--- src/rtl/link_pkg.sv ---
// link_pkg
// Shared definitions for the receive side of the inter-board byte link:
// handshake FSM state encoding, link byte width and timeout counter width.
package link_pkg;

  // Width of one byte carried on the parallel link lines.
  localparam int unsigned BYTE_W = 8;

  // Width of the ACK-state timeout counter.
  localparam int unsigned TMO_W = 8;

  // Receive handshake states.
  typedef enum logic {
    IDLE = 1'b0,
    ACK  = 1'b1
  } link_state_e;

endpackage : link_pkg

--- src/rtl/byte_fifo.sv ---
// byte_fifo
// Circular-buffer byte FIFO with power-of-two depth. Pointers wrap modulo
// DEPTH. A push while full or a pop while empty is ignored. A push and a
// pop in the same cycle advance both pointers and leave count unchanged.
//
// Ports:
//   clk    in   system clock, rising edge
//   rst    in   synchronous active-high reset (empties the FIFO)
//   push   in   write din at the tail
//   din    in   byte to write
//   pop    in   remove the head entry
//   dout   out  head entry, combinational from registered state
//   count  out  current occupancy, 0..DEPTH
//   full   out  count == DEPTH
//   empty  out  count == 0
module byte_fifo
  import link_pkg::*;
#(
  parameter int unsigned DEPTH = 4
) (
  input  logic                    clk,
  input  logic                    rst,
  input  logic                    push,
  input  logic [BYTE_W-1:0]       din,
  input  logic                    pop,
  output logic [BYTE_W-1:0]       dout,
  output logic [$clog2(DEPTH):0]  count,
  output logic                    full,
  output logic                    empty
);

  localparam int unsigned AW = $clog2(DEPTH);
  localparam int unsigned CW = AW + 1;
  localparam logic [CW-1:0] DEPTH_C = CW'(DEPTH);

  logic [BYTE_W-1:0] mem_q [DEPTH];
  logic [AW-1:0]     rd_ptr_q, rd_ptr_d;
  logic [AW-1:0]     wr_ptr_q, wr_ptr_d;
  logic [CW-1:0]     count_q, count_d;
  logic              do_push, do_pop;

  assign full    = (count_q == DEPTH_C);
  assign empty   = (count_q == '0);
  assign do_push = push && !full;
  assign do_pop  = pop && !empty;
  assign dout    = mem_q[rd_ptr_q];
  assign count   = count_q;

  // Pointer and occupancy next state; DEPTH is a power of two so the
  // natural overflow of the pointer adders is the modulo-DEPTH wrap.
  always_comb begin
    rd_ptr_d = rd_ptr_q;
    wr_ptr_d = wr_ptr_q;
    count_d  = count_q;
    if (do_push) wr_ptr_d = wr_ptr_q + AW'(1);
    if (do_pop)  rd_ptr_d = rd_ptr_q + AW'(1);
    case ({do_push, do_pop})
      2'b10:   count_d = count_q + CW'(1);
      2'b01:   count_d = count_q - CW'(1);
      default: count_d = count_q;
    endcase
  end

  always_ff @(posedge clk) begin
    if (rst) begin
      rd_ptr_q <= '0;
      wr_ptr_q <= '0;
      count_q  <= '0;
    end else begin
      rd_ptr_q <= rd_ptr_d;
      wr_ptr_q <= wr_ptr_d;
      count_q  <= count_d;
    end
  end

  // Storage is not reset; stale contents are hidden by count/empty.
  always_ff @(posedge clk) begin
    if (do_push) mem_q[wr_ptr_q] <= din;
  end

endmodule : byte_fifo

--- src/rtl/between_to_in.sv ---
// between_to_in
// Receive stage of the inter-board byte link. Captures {t0..t7} while the
// sender raises tsent, acknowledges with the level signal trecieve, queues
// bytes in a FIFO and exposes them on a valid/ready consumer port. A sender
// that never releases tsent raises the sticky err_timeout flag.
//
// Ports:
//   clk          in   system clock, rising edge
//   rst          in   synchronous active-high reset
//   t0..t7       in   link data lines, t0 is MSB
//   tsent        in   sender has valid data on the link
//   trecieve     out  byte accepted, held until tsent drops
//   dout         out  FIFO head byte
//   dvalid       out  FIFO not empty
//   dready       in   consumer pops head when dvalid is high
//   count        out  FIFO occupancy
//   err_timeout  out  sticky: tsent held in ACK for TIMEOUT cycles
module between_to_in
  import link_pkg::*;
#(
  parameter int unsigned DEPTH   = 4,
  parameter int unsigned TIMEOUT = 255
) (
  input  logic                    clk,
  input  logic                    rst,
  input  logic                    t0,
  input  logic                    t1,
  input  logic                    t2,
  input  logic                    t3,
  input  logic                    t4,
  input  logic                    t5,
  input  logic                    t6,
  input  logic                    t7,
  input  logic                    tsent,
  output logic                    trecieve,
  output logic [BYTE_W-1:0]       dout,
  output logic                    dvalid,
  input  logic                    dready,
  output logic [$clog2(DEPTH):0]  count,
  output logic                    err_timeout
);

  localparam logic [TMO_W-1:0] TMO_LIMIT = TMO_W'(TIMEOUT);

  link_state_e      state_q, state_d;
  logic [TMO_W-1:0] tmo_q, tmo_d;
  logic             err_q, err_d;
  logic             capture;
  logic             fifo_full, fifo_empty;
  logic [BYTE_W-1:0] link_byte;

  assign link_byte = {t0, t1, t2, t3, t4, t5, t6, t7};

  // Handshake FSM and timeout counter. Capture only happens from IDLE, and
  // fullness comes from the registered count so a same-cycle pop cannot
  // open room for a capture.
  always_comb begin
    state_d = state_q;
    tmo_d   = tmo_q;
    err_d   = err_q;
    capture = 1'b0;
    case (state_q)
      IDLE: begin
        if (tsent && !fifo_full) begin
          capture = 1'b1;
          state_d = ACK;
          tmo_d   = '0;
        end
      end
      ACK: begin
        if (!tsent) begin
          state_d = IDLE;
        end else begin
          if (tmo_q != '1) tmo_d = tmo_q + TMO_W'(1);
          // Flag goes up on the same edge the counter lands on TIMEOUT.
          if (tmo_d == TMO_LIMIT) err_d = 1'b1;
        end
      end
      default: state_d = IDLE;
    endcase
  end

  always_ff @(posedge clk) begin
    if (rst) begin
      state_q <= IDLE;
      tmo_q   <= '0;
      err_q   <= 1'b0;
    end else begin
      state_q <= state_d;
      tmo_q   <= tmo_d;
      err_q   <= err_d;
    end
  end

  assign trecieve    = (state_q == ACK);
  assign err_timeout = err_q;
  assign dvalid      = !fifo_empty;

  byte_fifo #(
    .DEPTH(DEPTH)
  ) u_fifo (
    .clk   (clk),
    .rst   (rst),
    .push  (capture),
    .din   (link_byte),
    .pop   (dready && !fifo_empty),
    .dout  (dout),
    .count (count),
    .full  (fifo_full),
    .empty (fifo_empty)
  );

endmodule : between_to_in

--- config.mk ---
export PLATFORM = asap7
export DESIGN_NAME = between_to_in
export DESIGN_NICKNAME = d
export VERILOG_FILES = /design/src/rtl/link_pkg.sv /design/src/rtl/byte_fifo.sv /design/src/rtl/between_to_in.sv
export SDC_FILE = /design/constraint.sdc
export NUM_CORES = 1
export LEC_CHECK = 0
export BUFFER_PORTS_ARGS = -buffer_cell BUFx2_ASAP7_75t_R
export CORE_UTILIZATION = 55
export CORNER = BC
export DETAILED_ROUTE_END_ITERATION = 16
export PLACE_DENSITY = 0.76
export SYNTH_ARGS = -nofsm -noshare
export SYNTH_HDL_FRONTEND = slang
export SYNTH_HIERARCHICAL = 1
export SYNTH_MINIMUM_KEEP_SIZE = 0
export SYNTH_SLANG_ARGS = --single-unit
--- constraint.sdc ---
# times in ps, capacitances in fF
create_clock -name clk -period 230 [get_ports clk]
set_input_delay 46 -clock clk [delete_from_list [all_inputs] [get_ports clk]]
set_output_delay 46 -clock clk [all_outputs]
set_load 5 [all_outputs]
After elaboration in Yosys (flattened, before gate mapping)
Memories as Yosys holds them, arrays and structs flattened. A register that Yosys moved wholly into a read port is not among the register bits.
Cells that the tools add are included.
Cells by class
  equality and inequality tests: 7
  multiplexer cells: 15
  add/subtract/negate cells: 5
  bitwise operators: 1
  reduce and logical (&&, ||, !) cells: 10
Operator list (number)
  $mux 8: 5
  $pmux 8 s2: 1
  $add 8x1->8 const B: 1
  $eq 8x8->1 const B: 1
  $ne 8x8->1 const B: 1
  $pmux 3 s2: 1
  $mux 1: 5
  $add 2x1->2 const B: 2
  $logic_and 1x1->1: 4
  $mux 2: 2
  $ne 2x2->1 const B: 2
  $add 3x1->3 const B: 1
  $eq 3x3->1 const B: 1
  $logic_not 3->1: 1
  $reduce_and 3->1: 1
  $sub 3x1->3 const B: 1
  $eq 2x1->1 const B: 1
  $eq 2x2->1 const B: 1
  $logic_not 1->1: 2
  $pmux 1 s2: 1
  $reduce_and 2->1: 1
  $reduce_bool 2->1: 1
  $not 1->1: 1
Storage, ports and cells
  memories: 1
  flip-flop bits (word level): 17
  memory bits (writable): 32
  output and inout port bits: 14
  input bits: 12
Memories
  u_fifo.mem_q: depth 4, bits a word 8, read ports 1, clocked after Yosys merged registers in 1, write ports 1, RTL line byte_fifo.sv:36  | logic [BYTE_W-1:0] mem_q [DEPTH];

Logic depth before layout (Yosys ltp)
Gate-level depths: netlist (run 1).
  depth in word-level cells: 8
  depth in mapped cells: 10
  depth with buffers taken out: 8

By module
Netlist (run 1), hierarchy kept.
Modules (own cells, without submodules)
  byte_fifo: instances 1, seq. area each 11.956 µm², area an instance 28.970 µm², cells each 229
  between_to_in: instances 1, seq. area each 2.916 µm², area an instance 8.865 µm², cells each 71

Worst setup path after synthesis (run 1)
OpenSTA, ideal clock, no wires.
  path kind: flip-flop to flip-flop
  from: reg u_fifo.count_q[0] (netlist: u_fifo/count[0])
  to: mem u_fifo.mem_q[3][5]
  stages on the path, launching flop included: 11
  library setup time: 15.0 ps
  arrival time: 204.0 ps
  path slack: 10.9 ps
  period minus slack after synthesis: 219.1 ps
  cell sequence: DFFHQNx1 NAND2x2 NOR2x1 INVx1 AND3x1 BUFx2 OA211x2 BUFx6f BUFx12f NAND2x1 OA21x2
Between the ends
  word-level cells in the longest chain between the ends: 8
RTL lines
  start: declaration: RTL line byte_fifo.sv:39  | logic [CW-1:0] count_q, count_d;
  start signal: assignment: RTL line byte_fifo.sv:72  | count_q <= count_d;
  $eq 3x3->1: RTL line byte_fifo.sv:42  | assign full = (count_q == DEPTH_C);
  named net fifo_full: RTL line between_to_in.sv:49  | logic fifo_full, fifo_empty;
  $logic_not 1->1: RTL line between_to_in.sv:64  | if (tsent && !fifo_full) begin
  $logic_and 1x1->1: RTL line between_to_in.sv:64
  $mux 1: RTL line between_to_in.sv:64
  $mux 1: RTL line between_to_in.sv:62  | case (state_q)
  named net capture: RTL line between_to_in.sv:48  | logic capture;
  $logic_and 1x1->1: RTL line byte_fifo.sv:44  | assign do_push = push && !full;
  $mux 1: RTL line byte_fifo.sv:78  | if (do_push) mem_q[wr_ptr_q] <= din;
  $mux 1 (implied by the code): RTL line byte_fifo.sv:78
  end: declaration: RTL line byte_fifo.sv:36
The timed path passes the listed nets, and every way through them passes these cells.

==> results of run 1 <==
## per-stage QoR
| step | hold slack (ps) | total power [mW] | std cells | util (%) |
|---|---|---|---|---|
| 3_5_place_dp | 35.0 | 0.815 | 376 | 59.8 |
| 4_1_cts | 15.9 | 1.03 | 384 | 61.5 |
| 6_report | 16.5 | 1.03 | 387 | 62.2 |
| 2_1_floorplan | 34.0 | 0.782 | 300 | - |
| 3_3_place_gp | 34.8 | 0.812 | 376 | 59.8 |
| 5_1_grt | 14.4 | 1.05 | 387 | 62.2 |
## layer usage
| layer | vias up | routed length (µm) | track usage (%) |
|---|---|---|---|
| M3 | 91 | 333 | 15.7 |
| M2 | 1359 | 261 | 15.5 |
| M4 | 17 | 39 | 2.28 |
| M5 | 0 | 13 | 1.60 |
| M6 | 0 | 0 | 0 |
| M1 | 1050 | - | - |
| M7 | - | 0 | 0 |
## area by class of cell
class                   count  area share, %
repair buffers             35           7.32
well taps                  60           4.20
clock inverters             1          0.245
flip-flops and latches     51           35.8
inverters                  41           4.41
multi-input cells         192           45.8
clock buffers               7           2.21
## flip-flops by register name, indices dropped and copies added (netlist names), named ones only
signal and flops:
err_timeout 1, tmo_q 8, trecieve 1, u_fifo/count 3, u_fifo/mem_q 32, u_fifo/rd_ptr_q 2
u_fifo/wr_ptr_q 2
## power by group through the flow
| stage | sequential [mW] | clock [mW] | combinational (mW) |
|---|---|---|---|
| floorplan | 0.524 | 0 | 0.258 |
| global placement | 0.527 | 0 | 0.285 |
| detailed placement | 0.528 | 0 | 0.288 |
| CTS | 0.515 | 0.219 | 0.292 |
| global route | 0.519 | 0.227 | 0.307 |
| finish | 0.514 | 0.217 | 0.294 |
## critical path, stage by stage (launching register included)
cell,delay [ps]
DFFHQNx2,57
BUFx12f,19
NAND2x1,6
OA211x2,25
AO21x1,17
BUFx3,17
## how the worst max path moves through the flow
stage | endpoint | slack [ps] | startpoint
after floorplan | u_fifo/mem_q[3][5] | 11 | u_fifo/count[0]
after global placement | u_fifo/mem_q[3][5] | 20 | u_fifo/count[0]
after detailed placement | u_fifo/mem_q[3][5] | 14 | u_fifo/count[0]
after CTS | dout[1] | -0.7 | flip-flop
after global routing | dout[2] | -9 | flip-flop
final | dout[1] | -3 | flip-flop
## cell families after synthesis
logic type	Yosys count
flops	51
compound gates	90
xor+xnor	5
buf+inv	57
simple gates	97
## cell usage in the layout (no fill, tap or decap)
master and count:
AND2x2 7, AND3x1 23, AO21x1 39, AO21x2 9, AOI211x1 4, AOI21x1 7
AOI22x1 1, BUFx12f 1, BUFx2 24, BUFx24 1, BUFx3 13, BUFx4f 2
BUFx6f 1, DFFHQNx1 49, DFFHQNx2 2, INVx1 39, INVx2 1, INVx3 1
INVx5 1, NAND2x1 19, NAND2x2 3, NAND3x1 1, NOR2x1 21, OA211x2 12
OA21x2 14, OA33x2 1, OAI21x1 3, OR2x2 7, OR3x1 6, OR3x2 3
OR3x4 1, OR4x1 4, OR5x1 2, XNOR2x2 4, XOR2x1 1
## timing repair
item | 4_1_cts | 5_1_grt
resized for setup | 6 | 8
pin swaps | 0 | 0
endpoints found under the setup margin | 6 | 8
gates cloned | 0 | 3
==> reports/qor.yml, run 1 <==
clock_network:
  path_clk_slew_ps: 35
  htreeDepth: 2
  cts.sinks: 51
  clock_path_buffers: 2
  cts_tree: "done"
  clock_latency_ps: 42
  cts_hold_buf: 0
  cts_setup_buffers: 0
  cts_buffers: 5
  cts_root_buf: "BUFx2"
worst_hold_path:
  min-delay-start: "t2"
  whs_endpoint: "u_fifo/mem_q[0][5]"
  hold-path-cell-count: 2
  hold_path_class: "in2reg"
logic_synthesis:
  syn-num-nets: 312
  synth_seq_cells: 51
  synth_area_leaders: "DFFHQNx1 (39%), AO21x1 (9.0%), AND3x1 (5.3%)"
  synth_xor_area_share_pct: 2.16
  synth_commonest_cells: "DFFHQNx1 (51), AO21x1 (39), INVx1 (39), AND3x1 (23), NOR2x1 (21)"
  ys_warn_count: 33
  synth_flop_cell: "DFFHQNx1"
  synth_top_area_share_pct: 39.3
  synth_comb_area_leader: "compound AO/OA/AOI/OAI gates"
  synthAdderAreaFrac_pct: 0
  ys_types: 32
  yosys.area_share.simple_pct: 23.6
  synth-compound-area-share_pct: 24.6
  synth_area_um2: 37.8
  ys_async_sr_fraction_pct: 0
  yosys.area.top_type: "DFFHQNx1"
  seq_area_frac_synth_pct: 39.3
  syn_area_per_cell_um2: 0.126
  synth_most_common_cell: "DFFHQNx1"
  syn_inst: 300
global_route:
  overflow: 0
  grt_max_degree: 33
  grt_pass1_wl_um: 1040
  track_usage_pct: 7.26
  grt_pass1_vias: 2406
power:
  netSwitchingFraction_pct: 29.0
  seqPwrFrac_pct: 50.2
  ir_drop_v: 0.00608
  netSwitchingPower_uw: 297
  p_per_area_nw_per_um2: 24600
  power.internal_uw: 728
  leakagePower_nw: 26.0
  power_frac_clock_pct: 21.2
  power_frac_comb_pct: 28.7
timing:
  slew-limit-headroom_pct: 80.4
  finClkSkew_ps: 3.91
  worst_slack_ps: -3.17
  rsz0062_at_grt: "true"
  setup_viol: 7
  maxSlewViolCount: 0
  period_needed_ps: 233
  setup_tns_ps: -12.7
  fin_crit_sh_pct: 101
  tightest_slew_ps: 62.7
  hold_violations: 0
  max_freq_mhz: 4290
detailed_routing:
  vias: 2517
  antenna_violating_nets_post_route: 0
  totalWireLength_um: 648
  first_iter_violations: 59
  wl_per_cell_um: 1.67
  drc_errors: 0
  viasPerCell: 6.50
  drt-pass1-iter-count: 3
final_layout:
  syn_to_final_growth_pct: 10.0
  antenna_cells: 0
  stdcell_area_um2: 41.6
  layout-drive-gt1-share_pct: 33.0
  fill_cells: 365
  area.sequential_um2: 14.9
  nNetsFinal: 338
  multiInputGateArea_um2: 19.1
place:
  pre_cts_slack_ps: 13.9
  placed_cell_area_um2: 40.0
  dp_hpwl_um: 434
  gp_congestion: 0.524
  portBuffers: 25
floorplan:
  ios: 26
  initial_core_util_pct: 56.5
  die_w_um: 10.3
  core_um2: 66.9
  die_area_um2: 106
  die_h_um: 10.3
  std_cell_rows: 30
critical_path:
  timing.rr.end: "u_fifo/mem_q[2][6]"
  critPathLaunchType: "flip-flop"
  critPathCaptureType: "primary output"
  required_ps: 184
  cp_data_arrival_time_ps: 187
  r2r_start: "u_fifo/count[0]"
  worst-r2r-setup-slack_ps: 12
  critPathMaxFanout: 8
  crit_type: "reg2out"
  r2r_cells: 7
run_status:
  failed_checks: "negative setup slack"
  outcome: "finished, violations left"
flow_run:
  cap_violations: 0
No activity file was read; power rests on OpenSTA's default activity.
==> inputs of run 2 (changes only) <==
Settings changed: BUFFER_PORTS_ARGS -buffer_cell BUFx2_ASAP7_75t_R to -buffer_cell BUFx3_ASAP7_75t_R.
==> reports/qor.yml, run 2 (synthesized netlist as in run 1, its figures left out) <==
global_route:
  overflow: 0
  track_usage_pct: 7.04
  grt_pass1_vias: 2295
  grt_max_degree: 33
  grt_pass1_wl_um: 997
critical_path:
  crit_type: "reg2out"
  critPathLaunchType: "flip-flop"
  r2r_cells: 7
  critPathMaxFanout: 32
  cp_data_arrival_time_ps: 186
  required_ps: 184
  critPathCaptureType: "primary output"
detailed_routing:
  first_iter_violations: 64
  totalWireLength_um: 594
  vias: 2488
  drc_errors: 0
  viasPerCell: 6.46
  antenna_violating_nets_post_route: 0
  drt-pass1-iter-count: 2
  wl_per_cell_um: 1.54
timing:
  maxSlewViolCount: 0
  finClkSkew_ps: 4.91
  fin_hold_ws_ps: 13.8
  rsz0062_at_grt: "true"
  tightest_slew_ps: 60.7
  hold_violations: 0
  max_freq_mhz: 4310
  slew-limit-headroom_pct: 81.0
  period_needed_ps: 232
  fin_crit_sh_pct: 101
  worst_slack_ps: -1.99
  setup_tns_ps: -2.87
  setup_viol: 3
clock_network:
  path_clk_slew_ps: 37
  cts.sinks: 51
  cts_tree: "done"
  cts_setup_buffers: 0
  htreeDepth: 2
  cts_root_buf: "BUFx2"
  clock_latency_ps: 44
  clock_path_buffers: 2
  cts_buffers: 5
worst_hold_path:
  hold-path-cell-count: 2
  hold_path_class: "in2reg"
final_layout:
  antenna_cells: 0
  layout-drive-gt1-share_pct: 32.0
  mostFrequentLayoutCell: "DFFHQNx1"
  nNetsFinal: 336
  largest_reg_flops: 32
  most-common-layout-cells: "DFFHQNx1 (51), INVx1 (39), AO21x1 (39)"
  syn_to_final_growth_pct: 9.17
  fin_cells: 385
  largest_register: "u_fifo/mem_q"
  stdcell_area_um2: 41.3
floorplan:
  initial_core_util_pct: 56.5
  ios: 26
  die_area_um2: 106
  die_h_um: 10.3
  die_w_um: 10.3
  core_um2: 66.9
  std_cell_rows: 30
place:
  gp_congestion: 0.524
  placed_cell_area_um2: 40.5
  portBuffers: 25
  dp_hpwl_um: 424
  dp.cells: 377
  pre_cts_slack_ps: 24.1
power:
  p_per_area_nw_per_um2: 24000
  ir_drop_v: 0.00511
  leakagePower_nw: 25.4
flow_run:
  cap_violations: 0
run_status:
  outcome: "finished, violations left"
  failed_checks: "negative setup slack"
==> run 2: path summary, 6_finish.rpt <==
| kind | from | to | slack [ps] |
|---|---|---|---|
| max | flip-flop | dout[1] | -2 |
| max reg2reg | u_fifo/count[0] | u_fifo/mem_q[3][5] | 23 |
| min reg2reg | err_timeout | err_timeout | 36 |
| min | t3 | u_fifo/mem_q[3][4] | 14 |
==> run 2: through the flow <==
step	total power, mW	util [%]
global placement	0.821	60.5
detailed placement	0.824	60.5
finish	0.992	61.7
global route	1.02	61.7
floorplan	0.782	-
CTS	0.995	61.7
==> run 2: per-layer routing <==
metal	GRT usage (%)	up-vias	wire length, µm
M2	16.1	1324	256
M4	2.13	17	40
M5	2.26	0	16
M3	13.8	101	281
M6	0	0	0
M1	-	1046	-
M7	0	-	0
==> run 2: timing repair <==
action                                  4_1_cts  5_1_grt
gates resized for setup                       1        0
endpoints found under the setup margin        6        8
hold buffers                                  0        0
gates cloned                                  0        0
==> run 2: critical path, stage by stage (launching register included) <==
cell and delay (ps):
DFFHQNx1 44, BUFx10 23, NAND2x1 8, OA211x2 26
AO21x1 16, BUFx3 17
==> run 2: final cells by class <==
class                           instances  area, µm²
Tap cell                               60       1.75
Fill cell                             363       25.6
Sequential cell                        51       14.9
Inverter                               41       1.84
Multi-Input combinational cell        192       19.1
Clock buffer                            6      0.598
Clock inverter                          2      0.175
Timing Repair Buffer                   33       3.00
==> run 2: power by group <==
part	leakage [nW]	switching, mW	total, mW	internal, mW
combinational	16.8	0.132	0.296	0.164
sequential	7.98	0.0496	0.514	0.464
clock	0.576	0.115	0.182	0.0665
total	25.4	0.297	0.992	0.695
==> inputs of run 3 (changes only) <==
Settings changed: REMOVE_ABC_BUFFERS from default to 1.
==> reports/qor.yml, run 3 (synthesized netlist as in run 1, its figures left out) <==
run_status:
  outcome: "finished, violations left"
  failed_checks: "negative setup slack"
detailed_routing:
  antenna_violating_nets_post_route: 0
  drc_errors: 0
  drt-pass1-iter-count: 3
  viasPerCell: 6.41
  vias: 2463
  first_iter_violations: 71
  wl_per_cell_um: 1.54
  totalWireLength_um: 593
clock_network:
  cts_root_buf: "BUFx2"
  clock_path_buffers: 2
  cts_buffers: 5
  cts-resized-gates: 2
  htreeDepth: 2
  clock_latency_ps: 42
  cts_tree: "done"
  cts_setup_buffers: 0
  path_clk_slew_ps: 36
  cts_hold_buf: 0
  cts.sinks: 51
global_route:
  track_usage_pct: 7.11
  overflow: 0
  grt_pass1_wl_um: 1010
  grt_pass1_vias: 2321
  grt_max_degree: 33
critical_path:
  r2r_cells: 9
  cp_slowest_stage_delay_ps: 44
  required_ps: 184
  crit_type: "reg2out"
  slowest_stage: "DFFHQNx1"
  critPathLaunchType: "flip-flop"
  path_cells: "BUFx10 -> NAND2x1 -> OA211x2 -> AO21x1 -> BUFx3"
  cp_data_arrival_time_ps: 192
  critPathCaptureType: "primary output"
  critPathMaxFanout: 32
power:
  seqPwrFrac_pct: 52.1
  power_frac_comb_pct: 29.7
  ir_drop_v: 0.00626
  netSwitchingFraction_pct: 29.7
  p_per_area_nw_per_um2: 24000
  leakagePower_nw: 25.4
  power_frac_clock_pct: 18.1
  power.internal_uw: 696
  netSwitchingPower_uw: 294
final_layout:
  mostFrequentLayoutCell: "DFFHQNx1"
  largest_reg_flops: 32
  fin_cells: 384
  layout-drive-gt1-share_pct: 32.4
  syn_to_final_growth_pct: 9.25
  nNetsFinal: 335
  most-common-layout-cells: "DFFHQNx1 (51), INVx1 (39), AO21x1 (39)"
  antenna_cells: 0
  largest_register: "u_fifo/mem_q"
timing:
  rsz0062_at_grt: "true"
  tightest_slew_ps: 60.4
  hold_violations: 0
  finClkSkew_ps: 4.18
  slew-limit-headroom_pct: 81.1
  fin_hold_ws_ps: 14.1
  period_needed_ps: 238
  maxSlewViolCount: 0
  worst_slack_ps: -8.22
  setup_viol: 5
  max_freq_mhz: 4200
  fin_crit_sh_pct: 104
floorplan:
  std_cell_rows: 30
  die_w_um: 10.3
  ios: 26
  die_h_um: 10.3
  initial_core_util_pct: 56.5
  core_um2: 66.9
  die_area_um2: 106
place:
  dp.cells: 376
  dp_hpwl_um: 412
  gp_congestion: 0.522
  portBuffers: 25
flow_run:
  cap_violations: 0
worst_hold_path:
  hold_path_class: "in2reg"
  hold-path-cell-count: 2
run 3: changes by cell type in the layout (fill, tap and decap cells not counted):
cell,delta
BUFx3,-1
NAND2x2,+2
NAND2x1,-2
run 3: final timing paths:
check	startpoint	end	slack, ps
max	flip-flop	dout[2]	-8
min reg2reg	err_timeout	err_timeout	37
max reg2reg	u_fifo/count[1]	u_fifo/count[2]	16
min	t2	u_fifo/mem_q[0][5]	14
run 3: per-stage QoR:
step / power, mW / utilization (%) / worst slack [ps] / cell area (µm²) / setup TNS (ps)
after floorplan: 0.766 / - / 8.52 / 35.8 / 0
after global placement: 0.819 / 60.3 / 21.2 / 40.4 / 0
after detailed placement: 0.822 / 60.3 / 16.2 / 40.4 / 0
after CTS: 0.993 / 61.7 / 0.420 / 41.3 / 0
after global routing: 1.02 / 61.8 / -9.29 / 41.3 / -47.5
final: 0.990 / 61.8 / -8.22 / 41.3 / -31.3
run 3: cell type report:
type                       instances  area [µm²]
fill                             386        25.6
tap                               60        1.75
multi-input combinational        192        19.2
timing repair buffer              32        2.92
clock buffer                       6       0.598
sequential                        51        14.9
clock inverter                     2       0.175
inverter                          41        1.84
run 3: power by group through the flow:
| stage | sequential (mW) | clock (mW) | combinational (mW) |
|---|---|---|---|
| finish | 0.516 | 0.180 | 0.294 |
| floorplan | 0.527 | 0 | 0.239 |
| detailed placement | 0.529 | 0 | 0.293 |
| global route | 0.521 | 0.190 | 0.308 |
| CTS | 0.516 | 0.182 | 0.295 |
| global placement | 0.528 | 0 | 0.291 |
run 3: per-layer routing:
metal	vias up	global-route usage [%]	routed length, µm
M7	-	0	0
M6	0	0	0
M2	1309	16.4	248
M5	0	1.87	15
M3	94	13.8	288
M4	15	2.51	41
M1	1045	-	-
run 3: critical path: cells and delay by family, from the launching register on:
kind,cells,cell delay [ps]
DFF,1,44
and+or+nand+nor,1,9
buffers and inverters,2,39
AOI/OAI and AO/OA,2,43
